## src/rtl/spim_responder.sv

```systemverilog
`default_nettype none
// ============================================================================
// Module   : spim_responder
// Brief    : In-fabric SPI mode-0 slave that answers the spim master with a
//            small command set: WRITE (02), READ (03) into an 8-bit register
//            bank, and ID (9F) returning a fixed byte. All SPI inputs are
//            oversampled in the system clock domain; no SCK-clocked logic.
// Revision : 1.0 - initial release
// ============================================================================
module spim_responder #(
    parameter int         MEM_DEPTH   = 16,
    parameter logic [7:0] DEVICE_ID   = 8'hA5,
    parameter int         SYNC_STAGES = 2
) (
    input  logic clk_i,
    input  logic rst_ni,
    input  logic spi_sck_i,
    input  logic spi_csn_i,
    input  logic spi_mosi_i,
    output logic spi_miso_o,
    output logic spi_miso_oe_o,
    output logic busy_o,
    output logic cmd_err_o
);

    localparam int c_addr_w = (MEM_DEPTH > 1) ? $clog2(MEM_DEPTH) : 1;

    localparam logic [7:0] c_cmd_write = 8'h02;
    localparam logic [7:0] c_cmd_read  = 8'h03;
    localparam logic [7:0] c_cmd_id    = 8'h9F;

    localparam logic [2:0] c_st_idle   = 3'd0;
    localparam logic [2:0] c_st_cmd    = 3'd1;
    localparam logic [2:0] c_st_addr   = 3'd2;
    localparam logic [2:0] c_st_wdata  = 3'd3;
    localparam logic [2:0] c_st_rdata  = 3'd4;
    localparam logic [2:0] c_st_id     = 3'd5;
    localparam logic [2:0] c_st_ignore = 3'd6;

    // Synchroniser chains and previous-sample flops for edge detection
    logic [SYNC_STAGES-1:0] r_sck_sync;
    logic [SYNC_STAGES-1:0] r_csn_sync;
    logic [SYNC_STAGES-1:0] r_mosi_sync;
    logic                   r_sck_prev;
    logic                   r_csn_prev;

    // Registered edge events (one cycle after detection)
    logic r_sck_rise;
    logic r_sck_fall;
    logic r_csn_fall;
    logic r_csn_rise;
    logic r_mosi_s;
    logic r_busy;

    // Protocol state
    logic [2:0]          r_state;
    logic [2:0]          r_bit_cnt;
    logic [6:0]          r_shift_in;
    logic [6:0]          r_shift_out;
    logic [c_addr_w-1:0] r_addr;
    logic                r_is_write;
    logic                r_miso;
    logic                r_oe;
    logic                r_cmd_err;
    logic [7:0]          r_mem [MEM_DEPTH];

    logic w_sck_s;
    logic w_csn_s;
    logic [7:0] w_byte;
    logic [7:0] w_entry_rd;
    logic [7:0] w_next_rd;

    assign w_sck_s    = r_sck_sync[SYNC_STAGES-1];
    assign w_csn_s    = r_csn_sync[SYNC_STAGES-1];
    // Byte completed by the bit sampled on the current rise
    assign w_byte     = {r_shift_in, r_mosi_s};
    // First byte of a READ comes from the address just received
    assign w_entry_rd = r_mem[w_byte[c_addr_w-1:0]];
    assign w_next_rd  = (r_state == c_st_id) ? DEVICE_ID : r_mem[r_addr];

    // Oversample SPI pins and register the edge events they produce
    always_ff @(posedge clk_i or negedge rst_ni) begin
        if (!rst_ni) begin
            r_sck_sync  <= '0;
            r_csn_sync  <= '1;
            r_mosi_sync <= '0;
            r_sck_prev  <= 1'b0;
            r_csn_prev  <= 1'b1;
            r_sck_rise  <= 1'b0;
            r_sck_fall  <= 1'b0;
            r_csn_fall  <= 1'b0;
            r_csn_rise  <= 1'b0;
            r_mosi_s    <= 1'b0;
            r_busy      <= 1'b0;
        end else begin
            r_sck_sync  <= {r_sck_sync[SYNC_STAGES-2:0], spi_sck_i};
            r_csn_sync  <= {r_csn_sync[SYNC_STAGES-2:0], spi_csn_i};
            r_mosi_sync <= {r_mosi_sync[SYNC_STAGES-2:0], spi_mosi_i};
            r_sck_prev  <= w_sck_s;
            r_csn_prev  <= w_csn_s;
            r_sck_rise  <= w_sck_s & ~r_sck_prev;
            r_sck_fall  <= ~w_sck_s & r_sck_prev;
            r_csn_fall  <= ~w_csn_s & r_csn_prev;
            r_csn_rise  <= w_csn_s & ~r_csn_prev;
            r_mosi_s    <= r_mosi_sync[SYNC_STAGES-1];
            r_busy      <= ~w_csn_s;
        end
    end

    // Frame decoder, register bank and MISO shifter
    always_ff @(posedge clk_i or negedge rst_ni) begin
        if (!rst_ni) begin
            r_state     <= c_st_idle;
            r_bit_cnt   <= 3'd0;
            r_shift_in  <= 7'd0;
            r_shift_out <= 7'd0;
            r_addr      <= '0;
            r_is_write  <= 1'b0;
            r_miso      <= 1'b0;
            r_oe        <= 1'b0;
            r_cmd_err   <= 1'b0;
            for (int i = 0; i < MEM_DEPTH; i++) begin
                r_mem[i] <= 8'h00;
            end
        end else begin
            r_cmd_err <= 1'b0;
            if (r_csn_rise) begin
                // End of frame: any partial byte is simply dropped
                r_state    <= c_st_idle;
                r_bit_cnt  <= 3'd0;
                r_shift_in <= 7'd0;
                r_oe       <= 1'b0;
                r_miso     <= 1'b0;
            end else if (r_csn_fall) begin
                r_state    <= c_st_cmd;
                r_bit_cnt  <= 3'd0;
                r_shift_in <= 7'd0;
                r_oe       <= 1'b0;
                r_miso     <= 1'b0;
            end else if (r_sck_rise && (r_state != c_st_idle)) begin
                r_shift_in <= w_byte[6:0];
                r_bit_cnt  <= r_bit_cnt + 3'd1;
                if (r_bit_cnt == 3'd7) begin
                    case (r_state)
                        c_st_cmd: begin
                            case (w_byte)
                                c_cmd_write: begin
                                    r_state    <= c_st_addr;
                                    r_is_write <= 1'b1;
                                end
                                c_cmd_read: begin
                                    r_state    <= c_st_addr;
                                    r_is_write <= 1'b0;
                                end
                                c_cmd_id: begin
                                    r_state     <= c_st_id;
                                    r_oe        <= 1'b1;
                                    r_shift_out <= DEVICE_ID[6:0];
                                    r_miso      <= DEVICE_ID[7];
                                end
                                default: begin
                                    r_state   <= c_st_ignore;
                                    r_cmd_err <= 1'b1;
                                end
                            endcase
                        end
                        c_st_addr: begin
                            r_addr <= w_byte[c_addr_w-1:0];
                            if (r_is_write) begin
                                r_state <= c_st_wdata;
                            end else begin
                                // Present the MSB early; the following fall
                                // reloads the same byte and advances addr
                                r_state     <= c_st_rdata;
                                r_oe        <= 1'b1;
                                r_shift_out <= w_entry_rd[6:0];
                                r_miso      <= w_entry_rd[7];
                            end
                        end
                        c_st_wdata: begin
                            r_mem[r_addr] <= w_byte;
                            r_addr        <= r_addr + c_addr_w'(1);
                        end
                        default: begin
                        end
                    endcase
                end
            end else if (r_sck_fall && ((r_state == c_st_rdata) || (r_state == c_st_id))) begin
                if (r_bit_cnt == 3'd0) begin
                    // Byte boundary: load the next byte to send
                    r_shift_out <= w_next_rd[6:0];
                    r_miso      <= w_next_rd[7];
                    if (r_state == c_st_rdata) begin
                        r_addr <= r_addr + c_addr_w'(1);
                    end
                end else begin
                    r_miso      <= r_shift_out[6];
                    r_shift_out <= {r_shift_out[5:0], 1'b0};
                end
            end
        end
    end

    assign spi_miso_o    = r_miso;
    assign spi_miso_oe_o = r_oe;
    assign busy_o        = r_busy;
    assign cmd_err_o     = r_cmd_err;

endmodule
`default_nettype wire

```

## config.mk

```make
export PLATFORM = ihp-sg13g2
export DESIGN_NAME = spim_responder
export DESIGN_NICKNAME = d
export VERILOG_FILES = /design/src/rtl/spim_responder.sv
export SDC_FILE = /design/constraint.sdc
export NUM_CORES = 1
export LEC_CHECK = 0
export BUFFER_PORTS_ARGS = -buffer_cell sg13g2_buf_4
export CORE_UTILIZATION = 45
export DETAILED_ROUTE_END_ITERATION = 6
export GPL_ROUTABILITY_DRIVEN = 0
export PLACE_DENSITY_LB_ADDON = 0.3
export SETUP_SLACK_MARGIN = 0.02
export SYNTH_ARGS = -nofsm -noshare
export SYNTH_HDL_FRONTEND = slang
export SYNTH_SLANG_ARGS = --single-unit
export TNS_END_PERCENT = 20
```

## constraint.sdc

```tcl
create_clock -name clk_i -period 1.65 [get_ports clk_i]
set_input_delay 0.2475 -clock clk_i [delete_from_list [all_inputs] [get_ports clk_i]]
set_output_delay 0.2475 -clock clk_i [all_outputs]
set_load 0.1 [all_outputs]
```

== Word level (Yosys, flattened, before mapping) ==
Index checks and enable logic that the tools add are counted.

* Register bits: 170
* Output and inout port bits: 4

* Add/subtract/negate cells: 2
* Order comparisons: 3
* Eq/ne operators: 20
* Muxes and demuxes: 58
* Bitwise operators: 12
* Reduce and logical (&&, ||, !) cells: 23

{| class="wikitable"
|+ Operators by type and width
! operator !! count
|-
| $bwmux W128 || 1
|-
| $bmux W8 S4 || 2
|-
| $mux W7 || 9
|-
| $mux W8 || 6
|-
| $demux W8 S4 || 1
|-
| $mux W3 || 8
|-
| $mux W4 || 5
|-
| $mux W1 || 19
|-
| $eq A8 B2 Y1 const B || 2
|-
| $reduce_and A5 Y1 || 3
|-
| $pmux W7 S2 || 1
|-
| $reduce_and A7 Y1 || 2
|-
| $pmux W3 S2 || 2
|-
| $ge A5 B5 Y1 const B || 2
|-
| $ne A5 B5 Y1 const B || 2
|-
| $not A4 Y5 || 2
|-
| $eq A3 B3 Y1 const B || 3
|-
| $reduce_bool A3 Y1 || 3
|-
| $eq A8 B8 Y1 const B || 1
|-
| $ne A4 B4 Y1 const B || 2
|-
| $pmux W4 S2 || 1
|-
| $reduce_bool A2 Y1 || 4
|-
| $reduce_bool A4 Y1 || 2
|-
| $eq A3 B2 Y1 const B || 2
|-
| 19 further kinds || 33
|}

== Longest topological paths before layout ==
Gate-level depths: netlist (run 1).

* Word-level depth: 10
* Gate-level depth with buffers: 10
* Depth with buffers taken out: 6

== Worst setup path before layout (run 1) ==
OpenSTA, ideal clock, no wires.

* Kind: flip-flop to flip-flop
* Start point: reg r_sck_rise
* End point: reg r_mem[105] in the netlist's numbering
* Arrival time: 1.314 ns
* Data required time: 1.528 ns
* Setup slack: 0.213 ns
* Cell stages (with the launch flop): 10
* Path buffers: 3
* Cells stage by stage: dfrbpq_1 -> buf_16 -> nand4_1 -> or4_1 -> buf_4 -> nor2_2 -> nand2_2 -> nor3_2 -> buf_8 -> mux2_1

* Longest elaborated chain between the ends: 2

{| class="wikitable"
|+ Ends and longest elaborated chain
! item !! line !! text
|-
| start: declaration || 48 || <nowiki>logic r_sck_rise;</nowiki>
|-
| start signal: assignment || 101 || <nowiki>r_sck_rise <= w_sck_s & ~r_sck_prev;</nowiki>
|-
| $logic_and A1 B1 Y1 || 140 || <nowiki>end else if (r_sck_rise && (r_state != c_st_idle)) begin</nowiki>
|-
| $reduce_and A5 Y1 (no source line) || - ||
|-
| end signal: indexed assignment || 181 || <nowiki>r_mem[r_addr] <= w_byte;</nowiki>
|-
| end: declaration || 65 || <nowiki>logic [7:0] r_mem [MEM_DEPTH];</nowiki>
|}

No other way between the ends.
A chain may end at the register's enable or synchronous reset.

== Worst setup path after layout (run 1) ==
* Start point: reg r_state[2]
* End point: reg r_mem[100] in the netlist's numbering

* Longest elaborated chain between the ends: 3
* Elaborated cells between the ends (all ways): 4
* Those cells by class: eq/ne (1); reduce/logical (3)

{| class="wikitable"
|+ Ends and longest elaborated chain
! item !! line !! text
|-
| start: declaration || 56 || <nowiki>logic [2:0] r_state;</nowiki>
|-
| start signal: assignment || 113 || <nowiki>r_state <= c_st_idle;</nowiki>
|-
| start signal: assignment || 129 || <nowiki>r_state <= c_st_idle;</nowiki>
|-
| start signal: assignment || 135 || <nowiki>r_state <= c_st_cmd;</nowiki>
|-
| $reduce_bool A3 Y1 || 140 ||
|-
| $logic_and A1 B1 Y1 || 140 ||
|-
| $reduce_and A5 Y1 (no source line) (*) || - ||
|}

Every way passes the cells marked *; elsewhere a longest branch is shown, timed or not.

==> results.md, run 1 <==
* Status: complete, but fails checks
* Failing checks: max-fanout violations
* Max_cap viols at 0
* Clk slew on worst S/H paths at 30 ps
* Tap cells at 0
* Die Wd at 226.4 µm
* Fillers at 1,910
* Area contributors post-synth: dfrbpq_1 (51%), mux4_1 (15%), mux2_1 (11%)
* Vias in the first global route at approximately 6,800
* Initial antenna violation count at 0
* Worst stage delay on the critical path at 320 ps
* Share of cells above drive strength 1 at between 10% and 20%
* CP cell instances: nand2b_1 > or4_1 > nor2_2 > nand2_2 > nor3_2 > buf_1 > mux2_1
* Nets at around 890
* Sw Pwr at ~0.0015 W
* Worst-case clock buffer depth at 3
* Max-fanout violation count at 1
* Setup TNS at 0 ps
* DP HPWL at 24,540 µm
* Clock sink count at 170
* Root Driver: buf_8
* WS Path Type: flip-flop to flip-flop
* Slew Viols, Final at 0
* Maximum number of pins on one net before global-route repair at 17
* CTS tree: built
* Overall via count from detail_route at 6,541
* Synthesized area at 16,490 µm²
* Ys Warns at 1
* Top Ports at 9
* Syn nets at 749
* Switching share of power at between 15 and 20%
* Internal Pwr Total at 0.008604 W
* Worst Path Max Fanout at 5
* Peak supply drop at 7.300 mV
* Final setup fails at 0
* Max-Slew Margin vs Limit at 85.86%
* Least-Margin Pin Slew at 354.5 ps
* Hold/Removal Path Class: flip-flop to flip-flop
* RSZ-0062 raised after global routing: false
* Via density at 7.341
* Commonest cells in the netlist: dfrbpq_1 (170), mux2_1 (98), nand2_1 (91)
* Clk pwr share at 42.1%
* Crit path launch type: flip-flop
* Primary FF master, synth: dfrbpq_1
* Starting DRT DRC Count at between 300 and 400
* Die Height at 226.4 µm
* IO buf count at 8
* Total Wirelength at 32,590 µm
* Synthesis-stage register bit count at 170
* Fin util at 51.47%
* Hold Violations, Final at 0
* Final critical-path share of the clock period at 93.80%
* Avg WL per Cell at approximately 37 µm
* Num CTS Buffers at 49
* Critical Path RT at 1900 ps
* Synth Instances at 744
* Combinational share of power at 2.6%
* Area taken by multi-input logic gates at 7141 µm²
* Max Freq at roughly 650 MHz
* Arrival @ worst endpoint at 1800 ps
* N_diodes at 0
* Worst-Skew Late Latency at 380 ps
* Initial Utilization at 45.66%
* Overflow after GRT at 0
* Most frequent cell after synthesis: dfrbpq_1
* H-tree levels at 5
* Largest area contributor in the netlist: dfrbpq_1
* FP Rows at 50
* Sequential Power Share at between 50% and 60%
* PD cells at roughly 540 nW/µm²
* Distinct cells, synth at 35
* Slowest CP cell: or4_1
* Avg Inst Size Synth at 22.16 µm²
* GRT Resource Usage Total at 8.568%
* CP endpoint kind: flip-flop
* First-pass GRT wire length at 50,230 µm
* Top-area cell type share of the netlist area at 50.51%
* Min Tclk post-route at about 1500 ps
* Post-synthesis sequential area ratio at 50.51%
* Sequential Area at around 8300 µm²
* Post-route antenna net violation count at 0
* Final Skew at 7.191 ps
* Die ar. at 51,260 µm²
* P_leak at 1220 nW
* DRC Markers at 0
* Setup Fix Bufs, Post-CTS at 0
* Total core area at 36,110 µm²
* DRT Pass-1 Iters at 5
* Area Overhead vs Synth at 12.71%
-- placed cells by master (no fill, tap or decap), types with 6 or more instances in the layout --
master      n
a22oi_1    10
nand2_2     9
nand2_1    91
buf_2      17
nand2b_1    8
nor3_2      6
buf_16     16
and2_1      9
buf_1     122
mux2_1     98
nor2_1     19
nand3_1    16
a21oi_1    26
inv_1      24
o21ai_1    69
nand4_1     9
buf_4      15
a221oi_1    7
dfrbpq_1  170
buf_8      40
mux4_1     64
nor2b_1    13
nor3_1      7
-- final cells by class --
class,count,share of cell area [%]
repair buffers,164,7.918
clock buffers,49,8.094
inverters,15,0.4491
multi-input cells,483,38.43
flip-flops and latches,170,44.82
clock inverters,10,0.2929
-- metal layers --
| metal | vias to the layer above | wire [µm] | track usage (%) |
|---|---|---|---|
| Metal4 | 2 | 1053 | 0.1451 |
| Metal1 | 3195 | - | - |
| Metal2 | 3173 | 16400 | 20.80 |
| Metal3 | 171 | 15130 | 14.01 |
| Metal5 | - | 9 | 0 |
-- logic make-up (layout without fill, tap and decap cells) --
group                     count (synthesis)  after routing  share of synthesized area (%)
and+or+nand+nor                         202            202                          10.65
DFF                                     170            170                          50.51
muxes                                   162            162                          25.58
AOI/OAI and AO/OA                       115            115                          6.733
buffers and inverters                    91            238                          6.174
xor gates and xnor gates                  4              4                         0.3522
-- what timing repair did --
action,4_1_cts,5_1_grt
hold buffers,3,0
gates resized for setup,0,5
endpoints found under the setup margin,0,39
hold endpoints to repair,3,0
-- power groups by stage --
| stage | logic [W] | registers, W | clock network (W) |
|---|---|---|---|
| finish | 0.000258 | 0.00560 | 0.00426 |
| global route | 0.000276 | 0.00560 | 0.00449 |
| CTS | 0.000258 | 0.00560 | 0.00429 |
| detailed placement | 0.000253 | 0.00565 | 0 |
| global placement | 0.000248 | 0.00565 | 0 |
| floorplan | 0.000140 | 0.00565 | 0 |
-- registers in the layout, summed over array words and instances (netlist names) --
signal,cells
r_state,3
busy_o,1
r_mosi_sync,2
r_mem,128
spi_miso_o,1
r_bit_cnt,3
r_shift_in,7
r_sck_prev,1
r_shift_out,7
r_is_write,1
r_csn_rise,1
r_sck_rise,1
r_mosi_s,1
cmd_err_o,1
r_csn_prev,1
r_csn_sync,2
spi_miso_oe_o,1
r_sck_fall,1
r_sck_sync,2
r_csn_fall,1
r_addr,4
-- path summary, 6_finish.rpt --
| kind | cells past startpoint | startpoint | end | slack [ps] |
|---|---|---|---|---|
| hold / removal | 0 | r_mosi_sync[0]$_DFF_PN0_ | r_mosi_sync[1]$_DFF_PN0_ | 190 |
| hold reg to reg | 0 | r_mosi_sync[0]$_DFF_PN0_ | r_mosi_sync[1]$_DFF_PN0_ | 190 |
| setup / recovery | 7 | r_state[2]$_DFFE_PN0P_ | r_mem[100]$_DFFE_PN0P_ | 100 |
| min in group asynchronous | 2 | rst_ni | r_mem[117]$_DFFE_PN0P_ | 300 |
| max in group asynchronous | 3 | rst_ni | r_mem[42]$_DFFE_PN0P_ | 960 |
| setup reg to reg | 7 | r_state[2]$_DFFE_PN0P_ | r_mem[100]$_DFFE_PN0P_ | 100 |
-- per-stage QoR --
step,power [W],std cells,worst slack (ps),hold slack (ps),area [µm²]
after floorplan,0.005790,744,213.4,183.6,16490
after global routing,0.01036,891,23.02,199.6,18580
after CTS,0.01015,891,83.85,192.8,18570
after detailed placement,0.005901,829,89.64,186.0,16970
after global placement,0.005896,829,128.7,185.1,16970
final,0.01012,891,102.2,190.8,18580
-- critical path, delay by kind of cell, from the launching register on --
family	cells	cell delay, ps
DFF	1	220
and+or+nand+nor	5	810
muxes	1	210
buffers and inverters	1	190
Note: power is estimated with default switching activity, not from simulation.
==> inputs of run 2 (changes only) <==
--- a/config.mk
+++ b/config.mk
@@ -6,7 +6,7 @@
 export NUM_CORES = 1
 export LEC_CHECK = 0
 export BUFFER_PORTS_ARGS = -buffer_cell sg13g2_buf_4
-export CORE_UTILIZATION = 45
+export CORE_UTILIZATION = 50
 export DETAILED_ROUTE_END_ITERATION = 6
 export GPL_ROUTABILITY_DRIVEN = 0
 export PLACE_DENSITY_LB_ADDON = 0.3
==> results.md, run 2 (same netlist as run 1, synthesis figures left out) <==
* Root Driver: buf_8 (unchanged)
* PD cells at 539.2 nW/µm² (was 544.8 nW/µm²)
* Clock sink count at 170 (unchanged)
* Failing checks: max-fanout violations (unchanged)
* Hold Violations, Final at 0 (unchanged)
* FP Rows at 47 (was 50)
* CP endpoint kind: flip-flop (unchanged)
* Least-Margin Pin Slew at 409.6 ps (was 354.5 ps)
* Top Ports at 9 (unchanged)
* Max Freq at 623.3 MHz (was 646.1 MHz)
* Max_cap viols at 0 (unchanged)
* DP HPWL at 25,630 µm (was 24,540 µm)
* Total core area at 32,150 µm² (was 36,110 µm²)
* Final Skew at 6.664 ps (was 7.191 ps)
* Worst slack, placed at 26.10 ps (was 89.64 ps)
* Status: complete, but fails checks (unchanged)
* Overall via count from detail_route at 6,750 (was 6,541)
* Setup TNS at 0 ps (unchanged)
* Crit path launch type: flip-flop (unchanged)
* Hold slack at 194.0 ps (was 190.8 ps)
* Fillers at 1,557 (was 1,910)
* First-pass GRT wire length at 51,600 µm (was 50,230 µm)
* Worst-case clock buffer depth at 3 (unchanged)
* Overflow after GRT at 0 (unchanged)
* Via density at 7.525 (was 7.341)
* Total Wirelength at 34,020 µm (was 32,590 µm)
* P_leak at 975.5 nW (was 1220 nW)
* Num CTS Buffers at 49 (unchanged)
* Peak supply drop at 13.41 mV (was 7.300 mV)
* Die Height at 216.6 µm (was 226.4 µm)
* Post-route antenna net violation count at 0 (unchanged)
* Share of cells above drive strength 1 at 13.38% (was 12.12%)
* WS Path Type: flip-flop to flip-flop (unchanged)
* DRC Markers at 0 (unchanged)
* Placed cell count at 828 (was 829)
* Starting DRT DRC Count at 526 (was 379)
* Area Overhead vs Synth at 13.99% (was 12.71%)
* CP Buf/Inv Count at 1 (unchanged)
* H-tree levels at 5 (unchanged)
* Most flops, register: r_mem (unchanged)
* Vias in the first global route at 6,806 (was 6,790)
* Critical Path RT at 1910 ps (was 1900 ps)
* Fin worst setup slack at 45.75 ps (was 102.2 ps)
* Max-Slew Margin vs Limit at 83.67% (was 85.86%)
* Max reg flops at 128 (unchanged)
* Family with the most delay on the worst path: simple AND/OR/NAND/NOR gates (unchanged)
* Die Wd at 216.6 µm (was 226.4 µm)
* Max-fanout violation count at 1 (unchanged)
* N_diodes at 0 (unchanged)
* Slowest CP cell: or4_1 (unchanged)
* RSZ-0062 raised after global routing: true (was false)
* Largest regs: r_mem (128), r_shift_in (7), r_shift_out (7) (unchanged)
* IO buf count at 8 (unchanged)
* CP cell instances: nand4_1 > or4_1 > nor2_2 > nand2_2 > nor3_2 > buf_4 > mux2_1 (was nand2b_1 > or4_1 > nor2_2 > nand2_2 > nor3_2 > buf_1 > mux2_1)
* DRT Pass-1 Iters at 5 (unchanged)
* Most frequent cells in the layout: dfrbpq_1 (169), buf_1 (117), mux2_1 (98) (was dfrbpq_1 (170), buf_1 (122), mux2_1 (98))
* Final setup fails at 0 (unchanged)
* Tap cells at 0 (unchanged)
* Worst-Skew Late Latency at 380 ps (about the same)
* Initial Utilization at 51.28% (was 45.66%)
* Nets at 894 (was 888)
* Layout Cells excl Fill at 897 (was 891)
* CTS tree: built (unchanged)
* Min Tclk post-route at 1604 ps (was 1548 ps)
* Worst stage delay on the critical path at 330 ps (was 320 ps)
* Slew Viols, Final at 0 (unchanged)
* Arrival @ worst endpoint at 1860 ps (was 1800 ps)
* Maximum number of pins on one net before global-route repair at 17 (unchanged)
* Clk slew on worst S/H paths at 30 ps (about the same)
* Hold/Removal Path Class: flip-flop to flip-flop (unchanged)
* Final critical-path share of the clock period at 97.23% (was 93.80%)
* Worst Path Max Fanout at 6 (was 5)
* Initial antenna violation count at 0 (unchanged)
* Die ar. at 46,910 µm² (was 51,260 µm²)
* Avg WL per Cell at 37.93 µm (was 36.58 µm)
* Most common cell after layout, fill and taps aside: dfrbpq_1 (unchanged)
* GRT Resource Usage Total at 9.649% (was 8.568%)
run 2: metal layers:
layer	wire length [µm]	vias to the layer above	track usage, %
Metal5	40	-	0
Metal1	-	3204	-
Metal4	1543	4	0.1024
Metal2	17410	3279	24.39
Metal3	15030	263	15.10
run 2: area by class of cell:
cell class                      instances  area [µm²]  share of cell area, %
Sequential cell                       170        8330                  44.32
Multi-Input combinational cell        483        7141                  38.00
Timing Repair Buffer                  170        1680                  8.940
Clock buffer                           49        1504                  8.003
Inverter                               15       83.46                 0.4441
Clock inverter                         10       54.43                 0.2896
run 2: metrics by stage:
stage | area, µm² | total power (W) | utilization, %
2_1_floorplan | 16490 | 0.005790 | -
3_3_place_gp | 17050 | 0.005894 | 53.03
3_5_place_dp | 17050 | 0.005901 | 53.03
4_1_cts | 18660 | 0.01015 | 58.06
5_1_grt | 18790 | 0.01034 | 58.46
6_report | 18790 | 0.01013 | 58.46
run 2: path summary, 6_finish.rpt:
check	startpoint	to	slack (ps)	depth (start not counted)
setup reg to reg	r_bit_cnt[2]$_DFFE_PN0P_	r_mem[100]$_DFFE_PN0P_	50	7
setup / recovery	r_bit_cnt[2]$_DFFE_PN0P_	r_mem[100]$_DFFE_PN0P_	50	7
max in group asynchronous	rst_ni	r_mem[31]$_DFFE_PN0P_	970	3
hold reg to reg	r_csn_sync[0]$_DFF_PN1_	r_csn_sync[1]$_DFF_PN1_	190	0
hold / removal	r_csn_sync[0]$_DFF_PN1_	r_csn_sync[1]$_DFF_PN1_	190	0
min in group asynchronous	rst_ni	r_mem[90]$_DFFE_PN0P_	260	2
run 2: what timing repair did:
action                     CTS  global route
setup buffers                1             6
setup endpoints to repair   12            88
hold endpoints to repair     3             0
hold buffers                 3             0
gates resized for setup      1            14
pin swaps                    1             4
run 2: power breakdown:
group	switching, W	total, W	internal [W]
Sequential	0.00000967	0.00560	0.00559
Combinational	0.000140	0.000260	0.000120
Clock	0.00138	0.00427	0.00289
Total	0.00153	0.0101	0.00860
==> inputs of run 3 (changes only) <==
--- a/config.mk
+++ b/config.mk
@@ -6,10 +6,11 @@
 export NUM_CORES = 1
 export LEC_CHECK = 0
 export BUFFER_PORTS_ARGS = -buffer_cell sg13g2_buf_4
+export CORE_MARGIN = 20
 export CORE_UTILIZATION = 50
 export DETAILED_ROUTE_END_ITERATION = 6
 export GPL_ROUTABILITY_DRIVEN = 0
-export PLACE_DENSITY_LB_ADDON = 0.3
+export PLACE_DENSITY = 0.71
 export SETUP_SLACK_MARGIN = 0.02
 export SYNTH_ARGS = -nofsm -noshare
 export SYNTH_HDL_FRONTEND = slang
==> results.md, run 3 (same netlist as run 1, synthesis figures left out) <==
* Most frequent cells in the layout: dfrbpq_1 (170), mux2_1 (98), buf_1 (97) (was dfrbpq_1 (169), buf_1 (117), mux2_1 (98))
* Max reg flops at 128 (unchanged)
* Status: complete, but fails checks (unchanged)
* CP endpoint kind: flip-flop (unchanged)
* Maximum number of pins on one net before global-route repair at 17 (unchanged)
* Min Tclk post-route at 1558 ps (was 1604 ps)
* Critical Path RT at 1910 ps (about the same)
* Max-fanout violation count at 1 (unchanged)
* DRT Pass-1 Iters at 5 (unchanged)
* Max-Slew Margin vs Limit at 82.36% (was 83.67%)
* Overall via count from detail_route at 6,597 (was 6,750)
* Via density at 7.505 (was 7.525)
* Routed length on Metal4 at 1360 µm (was 1543 µm)
* Die ar. at 49,100 µm² (was 46,910 µm²)
* Least-Margin Pin Slew at 442.3 ps (was 409.6 ps)
* IO buf count at 8 (unchanged)
* Max Freq at 641.8 MHz (was 623.3 MHz)
* H-tree levels at 5 (unchanged)
* Area Overhead vs Synth at 12.45% (was 13.99%)
* Family with the most delay on the worst path: simple AND/OR/NAND/NOR gates (unchanged)
* N_diodes at 0 (unchanged)
* Starting DRT DRC Count at 435 (was 526)
* Hold/Removal Path Class: flip-flop to flip-flop (unchanged)
* Die Height at 221.6 µm (was 216.6 µm)
* Routed wl Metal3 at 14,270 µm (was 15,030 µm)
* Peak supply drop at 11.24 mV (was 13.41 mV)
* First-pass GRT wire length at 51,030 µm (was 51,600 µm)
* Worst Path Max Fanout at 6 (unchanged)
* Final Skew at 19.46 ps (was 6.664 ps)
* Post-route antenna net violation count at 0 (unchanged)
* RSZ-0062 raised after global routing: true (unchanged)
* Fin worst setup slack at 91.81 ps (was 45.75 ps)
* Arrival @ worst endpoint at 1820 ps (was 1860 ps)
* Vias in the first global route at 6,794 (was 6,806)
* Max_cap viols at 0 (unchanged)
* Clk slew on worst S/H paths at 30 ps (about the same)
* Die Wd at 221.6 µm (was 216.6 µm)
* Worst-case clock buffer depth at 3 (unchanged)
* Initial Utilization at 51.28% (unchanged)
* Most flops, register: r_mem (unchanged)
* CP cell instances: nand4_1 > or4_1 > nor2_2 > nand2_2 > nor3_2 > buf_2 > mux2_1 (was nand4_1 > or4_1 > nor2_2 > nand2_2 > nor3_2 > buf_4 > mux2_1)
* Share of cells above drive strength 1 at 13.88% (was 13.38%)
* CP Buf/Inv Count at 1 (unchanged)
* Overflow after GRT at 0 (unchanged)
* Largest regs: r_mem (128), r_shift_in (7), r_shift_out (7) (unchanged)
* Tap cells at 0 (unchanged)
* PD cells at 545.7 nW/µm² (was 539.2 nW/µm²)
* Crit path launch type: flip-flop (unchanged)
* P_leak at 982.3 nW (was 975.5 nW)
* Final critical-path share of the clock period at 94.44% (was 97.23%)
* Avg WL per Cell at 37.98 µm (was 37.93 µm)
* DP HPWL at 25,520 µm (was 25,630 µm)
* GRT Resource Usage Total at 9.254% (was 9.649%)
* Setup TNS at 0 ps (unchanged)
* FP Rows at 47 (unchanged)
* Hold Violations, Final at 0 (unchanged)
* Worst slack, placed at 45.40 ps (was 26.10 ps)
* Placed cell count at 816 (was 828)
* Most common cell after layout, fill and taps aside: dfrbpq_1 (unchanged)
* Num CTS Buffers at 49 (unchanged)
* CTS tree: built (unchanged)
* Root Driver: buf_8 (unchanged)
* DRC Markers at 0 (unchanged)
* Slew Viols, Final at 0 (unchanged)
* Reg2Reg Setup Slack at 90 ps (was 50 ps)
* Total core area at 32,150 µm² (unchanged)
* Top Ports at 9 (unchanged)
* WS Path Type: flip-flop to flip-flop (unchanged)
* Failing checks: max-fanout violations (unchanged)
* Total Wirelength at 33,390 µm (was 34,020 µm)
* Clock sink count at 170 (unchanged)
* Worst-Skew Late Latency at 380 ps (about the same)
* Layout Cells excl Fill at 879 (was 897)
* Final setup fails at 0 (unchanged)
* Metal2 WL at 17,590 µm (was 17,410 µm)
* Initial antenna violation count at 0 (unchanged)
* Worst stage delay on the critical path at 310 ps (was 330 ps)
* Nets at 876 (was 894)
* Slowest CP cell: or4_1 (unchanged)
run 3: changes by cell type in the layout (fill, tap and decap cells not counted), sizes merged:
cell,previous run,this run
buf,216,198
run 3: per-stage QoR:
stage | utilization, % | total power (W) | area, µm² | hold WS, ps
final | 57.67 | 0.01012 | 18540 | 191.7
after global routing | 57.67 | 0.01033 | 18540 | 200.6
after CTS | 57.58 | 0.01013 | 18510 | 193.6
after detailed placement | 52.58 | 0.005896 | 16900 | 185.9
after global placement | 52.58 | 0.005890 | 16900 | 185.7
after floorplan | - | 0.005790 | 16490 | 183.6
run 3: area by class of cell:
type	instances	area, µm²
clock buffers	49	1504
clock inverters	10	54.43
fillers	1567	13610
inverters	15	85.28
multi-input cells	483	7141
flip-flops and latches	170	8328
repair buffers	152	1426
run 3: timing repair:
item	CTS	global route
setup buffers	0	1
hold endpoints to repair	3	0
endpoints found under the setup margin	0	43
resized for setup	0	7
hold buffers	3	0
run 3: worst register-to-register path, stage by stage (launching register included):
cell      delay, ps
dfrbpq_1        240
nand4_1         160
or4_1           310
nor2_2           90
nand2_2         110
nor3_2          160
buf_2           190
mux2_1          190
run 3: where the power goes:
group,switching (W),total [W],internal (W)
Sequential,0.00000927,0.00560,0.00559
Combinational,0.000139,0.000258,0.000119
Clock,0.00136,0.00426,0.00289
Total,0.00151,0.0101,0.00860
run 3: worst paths after layout:
check                                              start  cells past startpoint                endpoint
worst max register to register  r_bit_cnt[0]$_DFFE_PN0P_                      7  r_mem[105]$_DFFE_PN0P_
worst min-delay path            r_mosi_sync[1]$_DFF_PN0_                      0      r_mosi_s$_DFF_PN0_
max in group asynchronous                         rst_ni                      4   r_mem[70]$_DFFE_PN0P_
worst max-delay path            r_bit_cnt[0]$_DFFE_PN0P_                      7  r_mem[105]$_DFFE_PN0P_
worst min register to register  r_mosi_sync[1]$_DFF_PN0_                      0      r_mosi_s$_DFF_PN0_
min in group asynchronous                         rst_ni                      2   r_mem[68]$_DFFE_PN0P_
run 3: metal layers:
layer | global-route usage, % | up-vias | share of wire, %
Metal3 | 14.29 | 237 | 43
Metal2 | 23.19 | 3177 | 53
Metal1 | - | 3173 | -
Metal5 | 0.1429 | - | 0.49
Metal4 | 0.3890 | 10 | 4.1
